The PDK used here is IHP SG13G2 with a modified .lib file: the timing, capacitance and power values were changed, while the .lef, .gds and wire RC files are unchanged. All results below are for the modified .lib, and differ from what the original PDK gives.

<file path="src/rtl/mine_placer.sv">
// rtl/mine_placer.sv - LFSR-driven mine placement for the 5x5 minesweeper board
//
// On an accepted start, clears the board and draws candidate cells from the low
// five bits of a free-running 16-bit Galois LFSR. It keeps drawing until
// NUM_MINES distinct cells are set. Cells >= 25, already-mined cells and the
// captured safe cell are rejected.
//
// Ports:
//   i_clka        - system clock, state updates on the falling edge
//   i_restart     - asynchronous active-high reset
//   i_start       - request a new board (honoured in IDLE and DONE)
//   i_safe_cell   - cell kept mine-free (>= 25 means none), captured with start
//   i_seed_load   - load i_seed_in into the LFSR on this edge
//   i_seed_in     - new seed; zero is replaced by SEED
//   o_mines       - mine mask, bit i = cell i (row-major)
//   o_mine_count  - mines placed so far on the current board
//   o_busy        - placement in progress
//   o_place_done  - o_mines complete and stable

module mine_placer #(
    parameter int          NUM_MINES = 3,
    parameter logic [15:0] SEED      = 16'hACE1
) (
    input  logic        i_clka,
    input  logic        i_restart,
    input  logic        i_start,
    input  logic [4:0]  i_safe_cell,
    input  logic        i_seed_load,
    input  logic [15:0] i_seed_in,
    output logic [24:0] o_mines,
    output logic [4:0]  o_mine_count,
    output logic        o_busy,
    output logic        o_place_done
);

    localparam logic [4:0]  LP_NUM  = 5'(NUM_MINES);
    localparam logic [15:0] LP_TAPS = 16'hB400;

    typedef enum logic [1:0] {
        ST_IDLE = 2'd0,
        ST_DRAW = 2'd1,
        ST_DONE = 2'd2
    } state_t;

    state_t      r_state;
    state_t      w_state_next;

    logic [15:0] r_lfsr;
    logic [24:0] r_mines;
    logic [4:0]  r_mine_count;
    logic [4:0]  r_safe;
    logic        r_busy;
    logic        r_place_done;

    logic [15:0] w_lfsr_step;
    logic [15:0] w_lfsr_next;
    logic [4:0]  w_cand;
    logic [24:0] w_cand_onehot;
    logic        w_start_ok;
    logic        w_accept;
    logic        w_last;
    logic [4:0]  w_count_inc;
    logic        w_busy_next;
    logic        w_done_next;

    // Right-shifting Galois step; the LFSR runs on every edge so user timing
    // feeds the randomness.
    assign w_lfsr_step = {1'b0, r_lfsr[15:1]} ^ (r_lfsr[0] ? LP_TAPS : 16'h0000);
    assign w_lfsr_next = i_seed_load ? ((i_seed_in == 16'h0000) ? SEED : i_seed_in)
                                     : w_lfsr_step;

    // Candidate is the LFSR value before this edge's advance.
    assign w_cand        = r_lfsr[4:0];
    // Shifts past bit 24 fall off, and those candidates are rejected anyway.
    assign w_cand_onehot = 25'd1 << w_cand;
    assign w_start_ok    = i_start && (r_state != ST_DRAW);
    assign w_accept      = (r_state == ST_DRAW)
                        && (w_cand < 5'd25)
                        && ((w_cand_onehot & r_mines) == 25'd0)
                        && (w_cand != r_safe);
    assign w_count_inc   = r_mine_count + 5'd1;
    assign w_last        = w_accept && (w_count_inc == LP_NUM);

    // State register
    always_ff @(negedge i_clka or posedge i_restart) begin
        if (i_restart) begin
            r_state <= ST_IDLE;
        end else begin
            r_state <= w_state_next;
        end
    end

    // Next-state logic
    always_comb begin
        w_state_next = r_state;
        case (r_state)
            ST_IDLE: if (i_start) w_state_next = ST_DRAW;
            ST_DRAW: if (w_last)  w_state_next = ST_DONE;
            ST_DONE: if (i_start) w_state_next = ST_DRAW;
            default: w_state_next = ST_IDLE;
        endcase
    end

    // Output decode from the next state, registered below so status flags
    // change on the same edge as the mask.
    always_comb begin
        w_busy_next = 1'b0;
        w_done_next = 1'b0;
        case (w_state_next)
            ST_DRAW: w_busy_next = 1'b1;
            ST_DONE: w_done_next = 1'b1;
            default: ;
        endcase
    end

    // Datapath and registered outputs
    always_ff @(negedge i_clka or posedge i_restart) begin
        if (i_restart) begin
            r_lfsr       <= SEED;
            r_mines      <= 25'd0;
            r_mine_count <= 5'd0;
            r_safe       <= 5'd31;
            r_busy       <= 1'b0;
            r_place_done <= 1'b0;
        end else begin
            r_lfsr       <= w_lfsr_next;
            r_busy       <= w_busy_next;
            r_place_done <= w_done_next;
            if (w_start_ok) begin
                r_mines      <= 25'd0;
                r_mine_count <= 5'd0;
                r_safe       <= i_safe_cell;
            end else if (w_accept) begin
                r_mines      <= r_mines | w_cand_onehot;
                r_mine_count <= w_count_inc;
            end
        end
    end

    assign o_mines      = r_mines;
    assign o_mine_count = r_mine_count;
    assign o_busy       = r_busy;
    assign o_place_done = r_place_done;

endmodule

</file>
<file path="config.mk">
export PLATFORM = ihp-sg13g2
export DESIGN_NAME = mine_placer
export DESIGN_NICKNAME = d
export VERILOG_FILES = /design/src/rtl/mine_placer.sv
export SDC_FILE = /design/constraint.sdc
export NUM_CORES = 1
export LEC_CHECK = 0
export ABC_AREA = 1
export BUFFER_PORTS_ARGS = -buffer_cell sg13g2_buf_2
export CAP_MARGIN = 20
export CORE_UTILIZATION = 30
export DETAILED_ROUTE_END_ITERATION = 10
export LIB_FILES = /design/modified/sg13g2_stdcell_typ_1p20V_25C.lib
export PLACE_DENSITY = 0.54
export SLEW_MARGIN = 40
export SYNTH_ARGS = -nofsm -noshare
export SYNTH_HDL_FRONTEND = slang
export SYNTH_SLANG_ARGS = --single-unit
</file>
<file path="constraint.sdc">
create_clock -name i_clka -period 1.9 [get_ports i_clka]
set_clock_uncertainty 0.15 [all_clocks]
set_input_delay 0.38 -clock i_clka [delete_from_list [all_inputs] [get_ports i_clka]]
set_output_delay 0.38 -clock i_clka [all_outputs]
set_load 0.02 [all_outputs]
</file>
<file path="ihp-sg13g2_excerpts/config.mk">
# Some lines of ihp-sg13g2/config.mk
# A value set with ?= is a default, which the design's own settings replace.
export DONT_USE_CELLS += \
sg13g2_lgcp_1 \
sg13g2_sighold \
sg13g2_slgcp_1 \
sg13g2_dfrbp_2
export IO_PLACER_V ?= Metal2
export IO_PLACER_H ?= Metal3
export MIN_ROUTING_LAYER    ?= Metal2
export MAX_ROUTING_LAYER    ?= Metal5
</file>
<file path="ihp-sg13g2_excerpts/tech.lef">
# Some lines of ihp-sg13g2/lef/sg13g2_tech.lef
LAYER Metal2
  TYPE ROUTING ;
  DIRECTION VERTICAL ;
  PITCH 0.48 ;
  WIDTH 0.20 ;
END Metal2
LAYER Metal3
  TYPE ROUTING ;
  DIRECTION HORIZONTAL ;
  PITCH 0.42 ;
  WIDTH 0.20 ;
END Metal3
LAYER Metal4
  TYPE ROUTING ;
  DIRECTION VERTICAL ;
  PITCH 0.48 ;
  WIDTH 0.20 ;
END Metal4
LAYER Metal5
  TYPE ROUTING ;
  DIRECTION HORIZONTAL ;
  PITCH 0.42 ;
  WIDTH 0.20 ;
END Metal5
# Some lines of ihp-sg13g2/lef/sg13g2_stdcell.lef
SITE CoreSite
  CLASS CORE ;
  SIZE 0.48 BY 3.78 ;
END CoreSite
</file>
<file path="ihp-sg13g2_excerpts/setRC.tcl">
# Some lines of ihp-sg13g2/setRC.tcl
# kohm/um and pF/um, for estimates until the routed wires are extracted.
set_layer_rc -layer Metal2 -resistance 2.53519E-03 -capacitance 1.69121E-04
set_layer_rc -layer Metal3 -resistance 1.54329E-03 -capacitance 1.82832E-04
set_layer_rc -layer Metal4 -resistance 6.31424E-04 -capacitance 1.66454E-04
set_layer_rc -layer Metal5 -resistance 6.84051E-04 -capacitance 8.57431E-05
set_wire_rc -signal -resistance 2.07259E-03 -capacitance 1.73072E-04
set_wire_rc -clock -resistance 2.48603E-03 -capacitance 1.44812E-04
</file>
<file path="ihp-sg13g2_excerpts/modified/cells.lib">
/* modified .lib: these are not the original PDK's values */
/* An excerpt, not the whole library; the values are the modified ones that the flow read. Cells:
   for some kinds of gate, the type with the most instances after synthesis of run 1. The tables are
   samples, cut to their first index points. Other cells, attributes and tables are omitted. */
/* /design/modified/sg13g2_stdcell_typ_1p20V_25C.lib (modified) */
library (sg13g2_stdcell_typ_1p20V_25C) {
  delay_model : table_lookup;
  capacitive_load_unit (1,pf);
  leakage_power_unit : "1pW";
  time_unit : "1ns";
  voltage_unit : "1V";
  nom_voltage : 1.2;
  power_lut_template (POWER_7x7ds1) {
    variable_1 : input_transition_time;
    variable_2 : total_output_net_capacitance;
  }
  lu_table_template (TIMING_DELAY_7x7ds1) {
    variable_1 : input_net_transition;
    variable_2 : total_output_net_capacitance;
  }
  power_lut_template (passive_POWER_7x1ds1) {
    variable_1 : input_transition_time;
  }
  cell (sg13g2_a21oi_1) {
    area : 9.072;
    cell_leakage_power : 83.5682;
    pin (Y) {
      direction : "output";
      function : "!((A1*A2)+B1)";
      timing () {
        related_pin : "A1";
        timing_sense : negative_unate;
        timing_type : combinational;
        cell_rise (TIMING_DELAY_7x7ds1) {
          index_1 ("0.0186, 0.0966");
          index_2 ("0.001, 0.0234, 0.039");
          values ( \
            "0.0389355, 0.148323, 0.223051", \
            "0.0602977, 0.175264, 0.250344" \
          );
        }
      }
      internal_power () {
        related_pin : "B1";
        rise_power (POWER_7x7ds1) {
          index_1 ("0.0186, 0.0966");
          index_2 ("0.001, 0.0234, 0.039");
          values ( \
            "0.00182997, 0.00219508, 0.0021614", \
            "0.00178146, 0.00199201, 0.0020312" \
          );
        }
      }
    }
    pin (A1) {
      direction : "input";
      capacitance : 0.00310434;
    }
    pin (A2) {
      direction : "input";
      capacitance : 0.00314097;
    }
    pin (B1) {
      direction : "input";
      capacitance : 0.00296464;
    }
  }
  cell (sg13g2_buf_1) {
    area : 7.2576;
    cell_leakage_power : 68.3965;
    pin (X) {
      direction : "output";
      function : "A";
      timing () {
        related_pin : "A";
        timing_sense : positive_unate;
        timing_type : combinational;
        cell_rise (TIMING_DELAY_7x7ds1) {
          index_1 ("0.0186, 0.0966");
          index_2 ("0.001, 0.0234");
          values ( \
            "0.0387667, 0.0899457", \
            "0.06472, 0.116398" \
          );
        }
      }
    }
    pin (A) {
      direction : "input";
      capacitance : 0.00312348;
    }
  }
  cell (sg13g2_dfrbpq_1) {
    area : 48.9888;
    cell_leakage_power : 551.357;
    pin (Q) {
      direction : "output";
      function : "IQ";
      timing () {
        related_pin : "CLK";
        timing_sense : non_unate;
        timing_type : rising_edge;
        cell_rise (TIMING_DELAY_7x7ds1) {
          index_1 ("0.0186, 0.0966");
          index_2 ("0.001, 0.0234, 0.039");
          values ( \
            "0.132865, 0.188323, 0.225141", \
            "0.164801, 0.220747, 0.257664" \
          );
        }
      }
    }
    pin (CLK) {
      direction : "input";
      capacitance : 0.00304665;
      internal_power () {
        rise_power (passive_POWER_7x1ds1) {
          index_1 ("0.0186, 0.0966");
          values ( \
            "0.013919, 0.0134322" \
          );
        }
      }
    }
    pin (D) {
      direction : "input";
      capacitance : 0.00156158;
    }
    pin (RESET_B) {
      direction : "input";
      capacitance : 0.00559533;
    }
    ff (IQ,IQN) {
      clear : "RESET_B'";
      clocked_on : "CLK";
      next_state : "D";
    }
  }
  cell (sg13g2_inv_1) {
    area : 5.4432;
    cell_leakage_power : 61.7431;
    pin (Y) {
      direction : "output";
      function : "!(A)";
      timing () {
        related_pin : "A";
        timing_sense : negative_unate;
        timing_type : combinational;
        cell_rise (TIMING_DELAY_7x7ds1) {
          index_1 ("0.0186, 0.0966, 0.174");
          index_2 ("0.001, 0.0234");
          values ( \
            "0.0152179, 0.0628237", \
            "0.0294767, 0.0942605", \
            "0.0365999, 0.119162" \
          );
        }
      }
      internal_power () {
        related_pin : "A";
        rise_power (POWER_7x7ds1) {
          index_1 ("0.0186, 0.0966, 0.174");
          index_2 ("0.001, 0.0234");
          values ( \
            "0.00198906, 0.00255781", \
            "0.00198848, 0.00224121", \
            "0.00222883, 0.00216825" \
          );
        }
      }
    }
    pin (A) {
      direction : "input";
      capacitance : 0.00389973;
    }
  }
  cell (sg13g2_mux2_1) {
    area : 18.144;
    cell_leakage_power : 283.29;
    pin (X) {
      direction : "output";
      function : "(!S*A0)+(S*A1)";
      timing () {
        related_pin : "A0";
        timing_sense : positive_unate;
        timing_type : combinational;
        cell_rise (TIMING_DELAY_7x7ds1) {
          index_1 ("0.0186, 0.0966, 0.174");
          index_2 ("0.001, 0.0234");
          values ( \
            "0.0598771, 0.1134", \
            "0.0867929, 0.140568", \
            "0.105109, 0.159561" \
          );
        }
      }
    }
    pin (A0) {
      direction : "input";
      capacitance : 0.00319763;
    }
    pin (A1) {
      direction : "input";
      capacitance : 0.0033173;
    }
    pin (S) {
      direction : "input";
      capacitance : 0.00580786;
    }
  }
  cell (sg13g2_nand2_1) {
    area : 7.2576;
    cell_leakage_power : 81.2456;
    pin (Y) {
      direction : "output";
      function : "!(A*B)";
      timing () {
        related_pin : "A";
        timing_sense : negative_unate;
        timing_type : combinational;
        cell_rise (TIMING_DELAY_7x7ds1) {
          index_1 ("0.0186, 0.0966");
          index_2 ("0.001, 0.0234");
          values ( \
            "0.0293062, 0.11205", \
            "0.0563802, 0.167072" \
          );
        }
      }
    }
    pin (A) {
      direction : "input";
      capacitance : 0.00378057;
    }
    pin (B) {
      direction : "input";
      capacitance : 0.00390134;
    }
  }
  cell (sg13g2_nor2_1) {
    area : 7.2576;
    cell_leakage_power : 66.3388;
    pin (Y) {
      direction : "output";
      function : "!(A+B)";
      timing () {
        related_pin : "A";
        timing_sense : negative_unate;
        timing_type : combinational;
        cell_rise (TIMING_DELAY_7x7ds1) {
          index_1 ("0.0186, 0.0966");
          index_2 ("0.001, 0.0234");
          values ( \
            "0.0528544, 0.217875", \
            "0.0826694, 0.25709" \
          );
        }
      }
    }
    pin (A) {
      direction : "input";
      capacitance : 0.0040137;
    }
    pin (B) {
      direction : "input";
      capacitance : 0.00385316;
    }
  }
  cell (sg13g2_o21ai_1) {
    area : 9.072;
    cell_leakage_power : 157.034;
    pin (Y) {
      direction : "output";
      function : "!((A1+A2)*B1)";
      timing () {
        related_pin : "A1";
        timing_sense : negative_unate;
        timing_type : combinational;
        cell_rise (TIMING_DELAY_7x7ds1) {
          index_1 ("0.0186, 0.0966");
          index_2 ("0.001, 0.0234");
          values ( \
            "0.0715204, 0.239281", \
            "0.102023, 0.273954" \
          );
        }
      }
    }
    pin (A1) {
      direction : "input";
      capacitance : 0.00337155;
    }
    pin (A2) {
      direction : "input";
      capacitance : 0.0033406;
    }
    pin (B1) {
      direction : "input";
      capacitance : 0.00320963;
    }
  }
  cell (sg13g2_or2_1) {
    area : 9.072;
    cell_leakage_power : 78.1286;
    pin (X) {
      direction : "output";
      function : "(A+B)";
      timing () {
        related_pin : "A";
        timing_sense : positive_unate;
        timing_type : combinational;
        cell_rise (TIMING_DELAY_7x7ds1) {
          index_1 ("0.0186, 0.0966, 0.174");
          index_2 ("0.001, 0.0234");
          values ( \
            "0.042275, 0.0917557", \
            "0.0701478, 0.120021", \
            "0.0881227, 0.138648" \
          );
        }
      }
    }
    pin (A) {
      direction : "input";
      capacitance : 0.0029625;
    }
    pin (B) {
      direction : "input";
      capacitance : 0.00275654;
    }
  }
  cell (sg13g2_xnor2_1) {
    area : 14.5152;
    cell_leakage_power : 144.128;
    pin (Y) {
      direction : "output";
      function : "!(A^B)";
      timing () {
        related_pin : "A";
        timing_sense : non_unate;
        timing_type : combinational;
        cell_rise (TIMING_DELAY_7x7ds1) {
          index_1 ("0.0186, 0.0966");
          index_2 ("0.001, 0.0234, 0.039");
          values ( \
            "0.055484, 0.190143, 0.281874", \
            "0.0835766, 0.222955, 0.315057" \
          );
        }
      }
    }
    pin (A) {
      direction : "input";
      capacitance : 0.00719589;
    }
    pin (B) {
      direction : "input";
      capacitance : 0.00651304;
    }
  }
}
</file>
(results with the modified .lib)
# Word-level counts from Yosys, hierarchy flattened

Cells that the tools add are included.

Muxes and demuxes: 12
Add/subtract/negate cells: 1
Bitwise operators: 3
Equal/unequal tests: 7
Reductions and logical operators: 10
Shift operators: 1
Div/mod/pow operators: 0
Multipliers: 0
$lt $le $gt $ge: 1

Operators by type and width:

| kind                   | count |
|---|---|
| $mux W25               | 2 |
| $mux W16               | 3 |
| $and A25 B25 Y25       | 1 |
| $logic_not A25 Y1      | 1 |
| $or A25 B25 Y25        | 1 |
| $shl A1 B5 Y25 const A | 1 |
| $logic_not A16 Y1      | 1 |
| $xor A15 B16 Y16       | 1 |
| $mux W5                | 2 |
| $add A5 B1 Y5 const B  | 1 |
| $eq A5 B2 Y1 const B   | 1 |
| $logic_and A1 B1 Y1    | 5 |
| $lt A5 B5 Y1 const B   | 1 |
| $ne A5 B5 Y1           | 1 |
| $eq A2 B1 Y1 const B   | 2 |
| $eq A2 B2 Y1 const B   | 2 |
| $mux W2                | 2 |
| $pmux W2 S2            | 1 |
| $logic_not A2 Y1       | 1 |
| $mux W1                | 2 |
| $ne A2 B1 Y1 const B   | 1 |
| $reduce_bool A2 Y1     | 1 |
| $reduce_or A2 Y1       | 1 |

Memories: 0
Input bits: 25
RAM bits: 0
Bits in read-only memories: 0
Bits in latches: 0
Output and inout bits: 32
Word-level logic and storage cells: 42
Register bits: 55

# Depth between registers and ports, before layout

Gate-level depths: netlist of run 1.

Word-level depth: 10
Gate-level depth with buffers: 14
Depth with buffers taken out: 11

# Use of the excerpt's cells after synthesis of run 1

Cells by type:

| library cell     | count | total area (um2) |
|---|---|---|
| inv_1            | 70    | 381.0 |
| dfrbpq_1         | 53    | 2596.4 |
| a21oi_1          | 38    | 344.7 |
| nand2_1          | 34    | 246.8 |
| nor2_1           | 34    | 246.8 |
| or2_1            | 28    | 254.0 |
| buf_1            | 10    | 72.6 |
| xnor2_1          | 6     | 87.1 |
| o21ai_1          | 2     | 18.1 |
| mux2_1           | 1     | 18.1 |
| other types (19) | 96    | 1244.3 |
| total            | 372   | 5510.0 |

(results with the modified .lib)
==> results of run 1 <==
Yosys cell counts:
cell,number
buf_2,3
buf_8,4
mux2_1,1
inv_2,1
nand3b_1,1
a21oi_1,38
nand2_1,34
buf_1,10
nand3_1,7
buf_4,2
xor2_1,2
nor4_1,4
a21oi_2,17
nor2_1,34
inv_4,1
dfrbpq_1,53
o21ai_1,2
or4_1,16
inv_8,1
or3_1,18
or2_1,28
nand2_2,1
nor2_2,1
inv_1,70
nor3_1,2
xnor2_1,6
nand4_1,5
a22oi_1,9
nand2b_1,1
power breakdown:
part | switching (W) | internal, W | total (W)
combinational | 0.000728 | 0.000850 | 0.00158
clock | 0.000465 | 0.000345 | 0.000811
sequential | 0.000150 | 0.00238 | 0.00253
total | 0.00134 | 0.00358 | 0.00492
stage by stage:
stage / hold slack, ps / utilization / area [um2] / setup slack, ps / TNS (ps)
detailed placement: 54.2 / 0.370 / 6610 / -381 / -7710
CTS: 57.6 / 0.427 / 7610 / -131 / -1240
global route: 67.8 / 0.440 / 7840 / -195 / -2460
finish: 56.7 / 0.440 / 7840 / -144 / -1090
global placement: 55.5 / 0.370 / 6610 / -375 / -8020
floorplan: 47.8 / - / 5740 / -397 / -4110
worst min path at each step:
| stage | slack [ps] | end | start | cells past startpoint |
|---|---|---|---|---|
| after floorplan | 50 | r_lfsr[14] | r_lfsr[15] | 1 |
| after global placement | 60 | r_lfsr[4] | r_lfsr[5] | 1 |
| after detailed placement | 50 | r_lfsr[4] | r_lfsr[5] | 1 |
| after CTS | 60 | r_lfsr[4] | r_lfsr[5] | 1 |
| after global routing | 70 | r_lfsr[4] | r_lfsr[5] | 1 |
| final | 60 | r_lfsr[4] | r_lfsr[5] | 1 |
repair_timing:
action | 4_1_cts | 5_1_grt
gates resized for setup | 42 | 23
setup buffers | 26 | 4
pin swaps | 13 | 4
hold buffers | 0 | 0
endpoints found under the setup margin | 42 | 41
worst max-delay path, cell delays in order:
cell and delay, ps:
buf_16 40, nor4_2 200, nand4_1 180, buf_2 120, a22oi_1 80, inv_1 30
flip-flops by register name, summed over array words and instances (netlist names):
register      cells
r_safe            5
o_mine_count      5
o_place_done      1
r_state           1
r_lfsr           16
o_mines          25
cell families (layout without fill, tap and decap cells):
family,after synthesis,count (layout),share of synthesized area
xor gates and xnor gates,8,8,0.0211
DFF,53,53,0.471
buffers and inverters,92,283,0.116
and+or+nand+nor,152,152,0.260
AOI/OAI and AO/OA,66,66,0.128
muxes,1,1,0.00329
final cells by class:
| class | count | area, um2 | area share |
|---|---|---|---|
| sequential | 53 | 2650 | 0.337 |
| multi-input combinational | 227 | 2420 | 0.309 |
| timing repair buffer | 146 | 1910 | 0.243 |
| inverter | 72 | 435 | 0.0555 |
| clock inverter | 56 | 305 | 0.0389 |
| clock buffer | 9 | 131 | 0.0167 |
layout by cell type, fill, tap and decap left out:
master	count
buf_8	41
inv_2	1
inv_8	2
buf_2	34
a21oi_2	35
nor2_1	32
mux2_1	1
xor2_1	2
dfrbpq_1	26
nor3_1	2
inv_1	122
nor4_2	4
xnor2_1	6
nand2_2	1
a22oi_1	9
or4_1	16
buf_1	68
buf_4	9
nor2_2	3
a21oi_1	20
nand3_1	7
dfrbpq_2	27
nand2_1	34
inv_4	3
buf_16	3
nand2b_1	1
or3_1	18
nand3b_1	1
nand4_1	5
or2_1	28
o21ai_1	2
metal layers:
layer / GRT usage / vias to the layer above / wire [um]
Metal1: - / 1622 / -
Metal5: 0 / - / 0
Metal3: 0.0892 / 8 / 5010
Metal4: 0 / 0 / 31
Metal2: 0.139 / 1169 / 6550
==> impl_metrics.tcl, run 1 <==
set metrics [dict create \
    syn-instance-count 372 \
    rrSetupSlack_ps 190 \
    die-area_mm2 0.0291 \
    numCtsBuffers 9 \
    slew_viol_final 0 \
    ff2ff_path_depth 11 \
    worst_slew_pin_slew_ps 238 \
    drc 0 \
    cts_tree "done" \
    core.rowCount 35 \
    drive_above_1_share 0.290 \
    io_pins 57 \
    cts_num_sinks 53 \
    path_clk_slew_ps 20 \
    start_kind "input pin" \
    synth.top_cell.area_share 0.471 \
    core_mm2 0.0178 \
    nWellTaps 0 \
    wire_per_inst_um 20.6 \
    status "finished with violations" \
    syn2layout_area_growth_pct 42.3 \
    ys_ff_latch 53 \
    grt_pass1_vias 3049 \
    violations "negative setup slack" \
    vias 2799 \
    initial_core_util 0.309 \
    ys_seq_area_frac 0.471 \
    cts_root_buffer "buf_4" \
    grt_antenna_before_repair 0 \
    r2r_start "r_lfsr[4]" \
    yosysUniqueCellTypes 29 \
    placement.io_buffers 56 \
    rr_endpoint "o_mine_count[0]" \
    worstSkewPairLatency_ps 190 \
    dp_hpwl_mm 8.68 \
    overflow 0 \
    setup_viol 8 \
    ys_warn_count 1 \
    required_ps 890 \
    cts_buffer_depth 2 \
    vias_per_cell 4.97 \
    startpoint "i_seed_in[13]" \
    grt_pass1_wl_mm 18.7 \
    dp_cells 469 \
    avgSynthCellArea_um2 14.8 \
    cp.arrival_ps 1030 \
    power_per_cell_area_mw_per_mm2 628 \
    htree_num_levels 3 \
    peakVddDrop_uv 7110 \
    critPathMaxFanout 8 \
    hold_violations 0 \
    hold_class "register to register" \
    drtPass1Iterations 4 \
    endpoint_kind "register" \
    drt_iter0_markers 76 \
    fanout_violations 0 \
    critPathKind "input pin to register" \
    ys_top_cells_by_area "dfrbpq_1 47%, inv_1 6.9%, a21oi_1 6.3%" \
    rsz0062_at_grt "true" \
    setup_ws_ps -144 \
    yosys.area.top_type "dfrbpq_1" \
    relSlewSlack 0.905 \
    die_h_um 171 \
    syn-num-nets 397 \
    syn_area_mm2 0.00551 \
    gp_congestion 0.507 \
    final_cells 563 \
    grt_max_degree 9 \
    leakagePower_nw 704 \
    ant_nets 0 \
    fin_nets 587 \
    die_width_um 171 \
    final.fill_count 1131 \
    track_usage 0.0559 \
    total_power_w 0.00492 \
    routed_wirelength_mm 11.6 \
    crit_end "r_lfsr[6]" \
    num_antenna_cells 0 \
    drv_cap 0 \
]
Note: power is estimated with default switching activity, not from simulation.
==> inputs of run 2 (changes only) <==
--- a/config.mk
+++ b/config.mk
@@ -11,8 +11,9 @@
 export CORE_UTILIZATION = 30
 export DETAILED_ROUTE_END_ITERATION = 10
 export LIB_FILES = /design/modified/sg13g2_stdcell_typ_1p20V_25C.lib
-export PLACE_DENSITY = 0.54
+export PLACE_DENSITY = 0.53
 export SLEW_MARGIN = 40
 export SYNTH_ARGS = -nofsm -noshare
 export SYNTH_HDL_FRONTEND = slang
 export SYNTH_SLANG_ARGS = --single-unit
+export TNS_END_PERCENT = 1
==> constraint.sdc (replaced) <==
create_clock -name i_clka -period 2.1 [get_ports i_clka]
set_clock_uncertainty 0.15 [all_clocks]
set_input_delay 0.42 -clock i_clka [delete_from_list [all_inputs] [get_ports i_clka]]
set_output_delay 0.42 -clock i_clka [all_outputs]
set_load 0.02 [all_outputs]
(results with the modified .lib)
==> run 2 against run 1 <==
The flow still finishes with violations (negative setup slack). Die area unchanged. Global-route usage decreased by 0.12 points. Clock power decreased by 10%. Critical path depth stayed put. Largest power group unchanged.
==> impl_metrics.tcl, run 2 (synthesized netlist as in run 1, its figures left out) <==
set metrics [dict create \
    r2r_start "r_lfsr[4]" \
    cts_root_buffer "buf_4" \
    grt_pass1_wl_mm 17.9 \
    grt_max_degree 9 \
    cts_buffer_depth 2 \
    slowest_delay_ps 190 \
    top_layer "Metal4" \
    ff2ff_path_depth 12 \
    drt_iter0_markers 122 \
    layout_commonest_cell "inv_1" \
    core.rowCount 35 \
    gp_congestion 0.541 \
    grt_antenna_before_repair 0 \
    dp_hpwl_mm 8.69 \
    core_mm2 0.0178 \
    routed_wirelength_mm 11.2 \
    relSlewSlack 0.911 \
    start_kind "input pin" \
    power_per_cell_area_mw_per_mm2 572 \
    rr_endpoint "r_state[0]" \
    postCtsHoldBufs 0 \
    critPathKind "input pin to register" \
    dr_wl_metal4_um 89 \
    hold_class "register to register" \
    hold-path-cell-count 1 \
    dp_cells 472 \
    drc 0 \
    ant_nets 0 \
    syn2layout_area_growth_pct 26.3 \
    track_usage 0.0547 \
    endpoint_kind "register" \
    cts_num_sinks 53 \
    nWellTaps 0 \
    largest_register_ffs 25 \
    fanout_violations 0 \
    setup_ws_ps -75.3 \
    cp_slowest_cell "nand4_1" \
    path_clk_slew_ps 20 \
    required_ps 990 \
    cpLargestDelayFamily "simple AND/OR/NAND/NOR gates" \
    vias_per_cell 5.17 \
    status "finished with violations" \
    final_cells 536 \
    worst_slew_pin_slew_ps 222 \
    route.metal3.wl_mm 5.20 \
    setup_viol 8 \
    drv_cap 0 \
    drtPass1Iterations 4 \
    cts_tree "done" \
    cp_cell_sequence "buf_16 > nor4_2 > nand4_1 > buf_2 > a22oi_1 > inv_1" \
    initial_core_util 0.309 \
    rrSetupSlack_ps 460 \
    fin_nets 560 \
    die-area_mm2 0.0291 \
    numCtsBuffers 9 \
    whs_ps 63.9 \
    hold_path_startpoint "r_lfsr[15]" \
    postCtsSetupRepairBufs 0 \
    cp.arrival_ps 1070 \
    total_power_w 0.00398 \
    die_width_um 171 \
    htree_num_levels 3 \
    final_cell_mix "124 x inv_1, 59 x buf_2, 48 x buf_1" \
    vias 2770 \
    die_h_um 171 \
    violations "negative setup slack" \
    min_to "r_lfsr[14]" \
    wire_per_inst_um 20.9 \
    drive_above_1_share 0.220 \
    worstSkewPairLatency_ps 190 \
    wl_metal2_mm 5.92 \
    placement.io_buffers 56 \
    rsz0062_at_grt "true" \
    peakVddDrop_uv 13700 \
    crit_buf_inv 3 \
    grt_pass1_vias 2938 \
    slew_viol_final 0 \
    critPathMaxFanout 8 \
    leakagePower_nw 748 \
    overflow 0 \
    hold_violations 0 \
    num_antenna_cells 0 \
    io_pins 57 \
]
## run 2: power by group
part           switching, W  internal (W)
registers          0.000119       0.00214
clock network      0.000414      0.000312
logic              0.000560      0.000437
total               0.00109       0.00289
## run 2: repair_timing
action,in CTS,in global routing
resized for setup,5,13
endpoints found under the setup margin,10,35
pin swaps,3,4
## run 2: worst max-delay path by stage
stage                        startpoint    endpoint  slack, ps  depth (start not counted)
after CTS                 i_seed_in[15]   r_lfsr[0]        -70                          6
after global placement    i_seed_in[14]   r_lfsr[0]       -270                          6
after floorplan            i_seed_in[9]   r_lfsr[0]       -340                          4
after detailed placement   i_seed_in[9]   r_lfsr[0]       -270                          6
final                      i_seed_in[1]   r_lfsr[5]        -80                          6
after global routing       i_seed_in[1]  r_lfsr[10]       -120                          6
## run 2: through the flow
step / util / setup slack, ps / cell area (um2) / setup TNS, ps
CTS: 0.386 / -66.1 / 6880 / -494
global placement: 0.359 / -273 / 6400 / -6650
finish: 0.390 / -75.3 / 6960 / -556
global route: 0.390 / -117 / 6960 / -832
floorplan: - / -342 / 5560 / -10420
detailed placement: 0.359 / -270 / 6400 / -6490
## run 2: area by class of cell
cell class	count	area, um2
Clock buffer	9	131
Fill cell	1205	10900
Timing Repair Buffer	119	1170
Sequential cell	53	2610
Clock inverter	56	305
Inverter	72	414
Multi-Input combinational cell	227	2320
## run 2: metal layers
metal / up-vias / track usage
Metal1: 1566 / -
Metal2: 1185 / 0.134
Metal3: 19 / 0.0895
Metal4: 0 / 0.000157
Metal5: - / 0
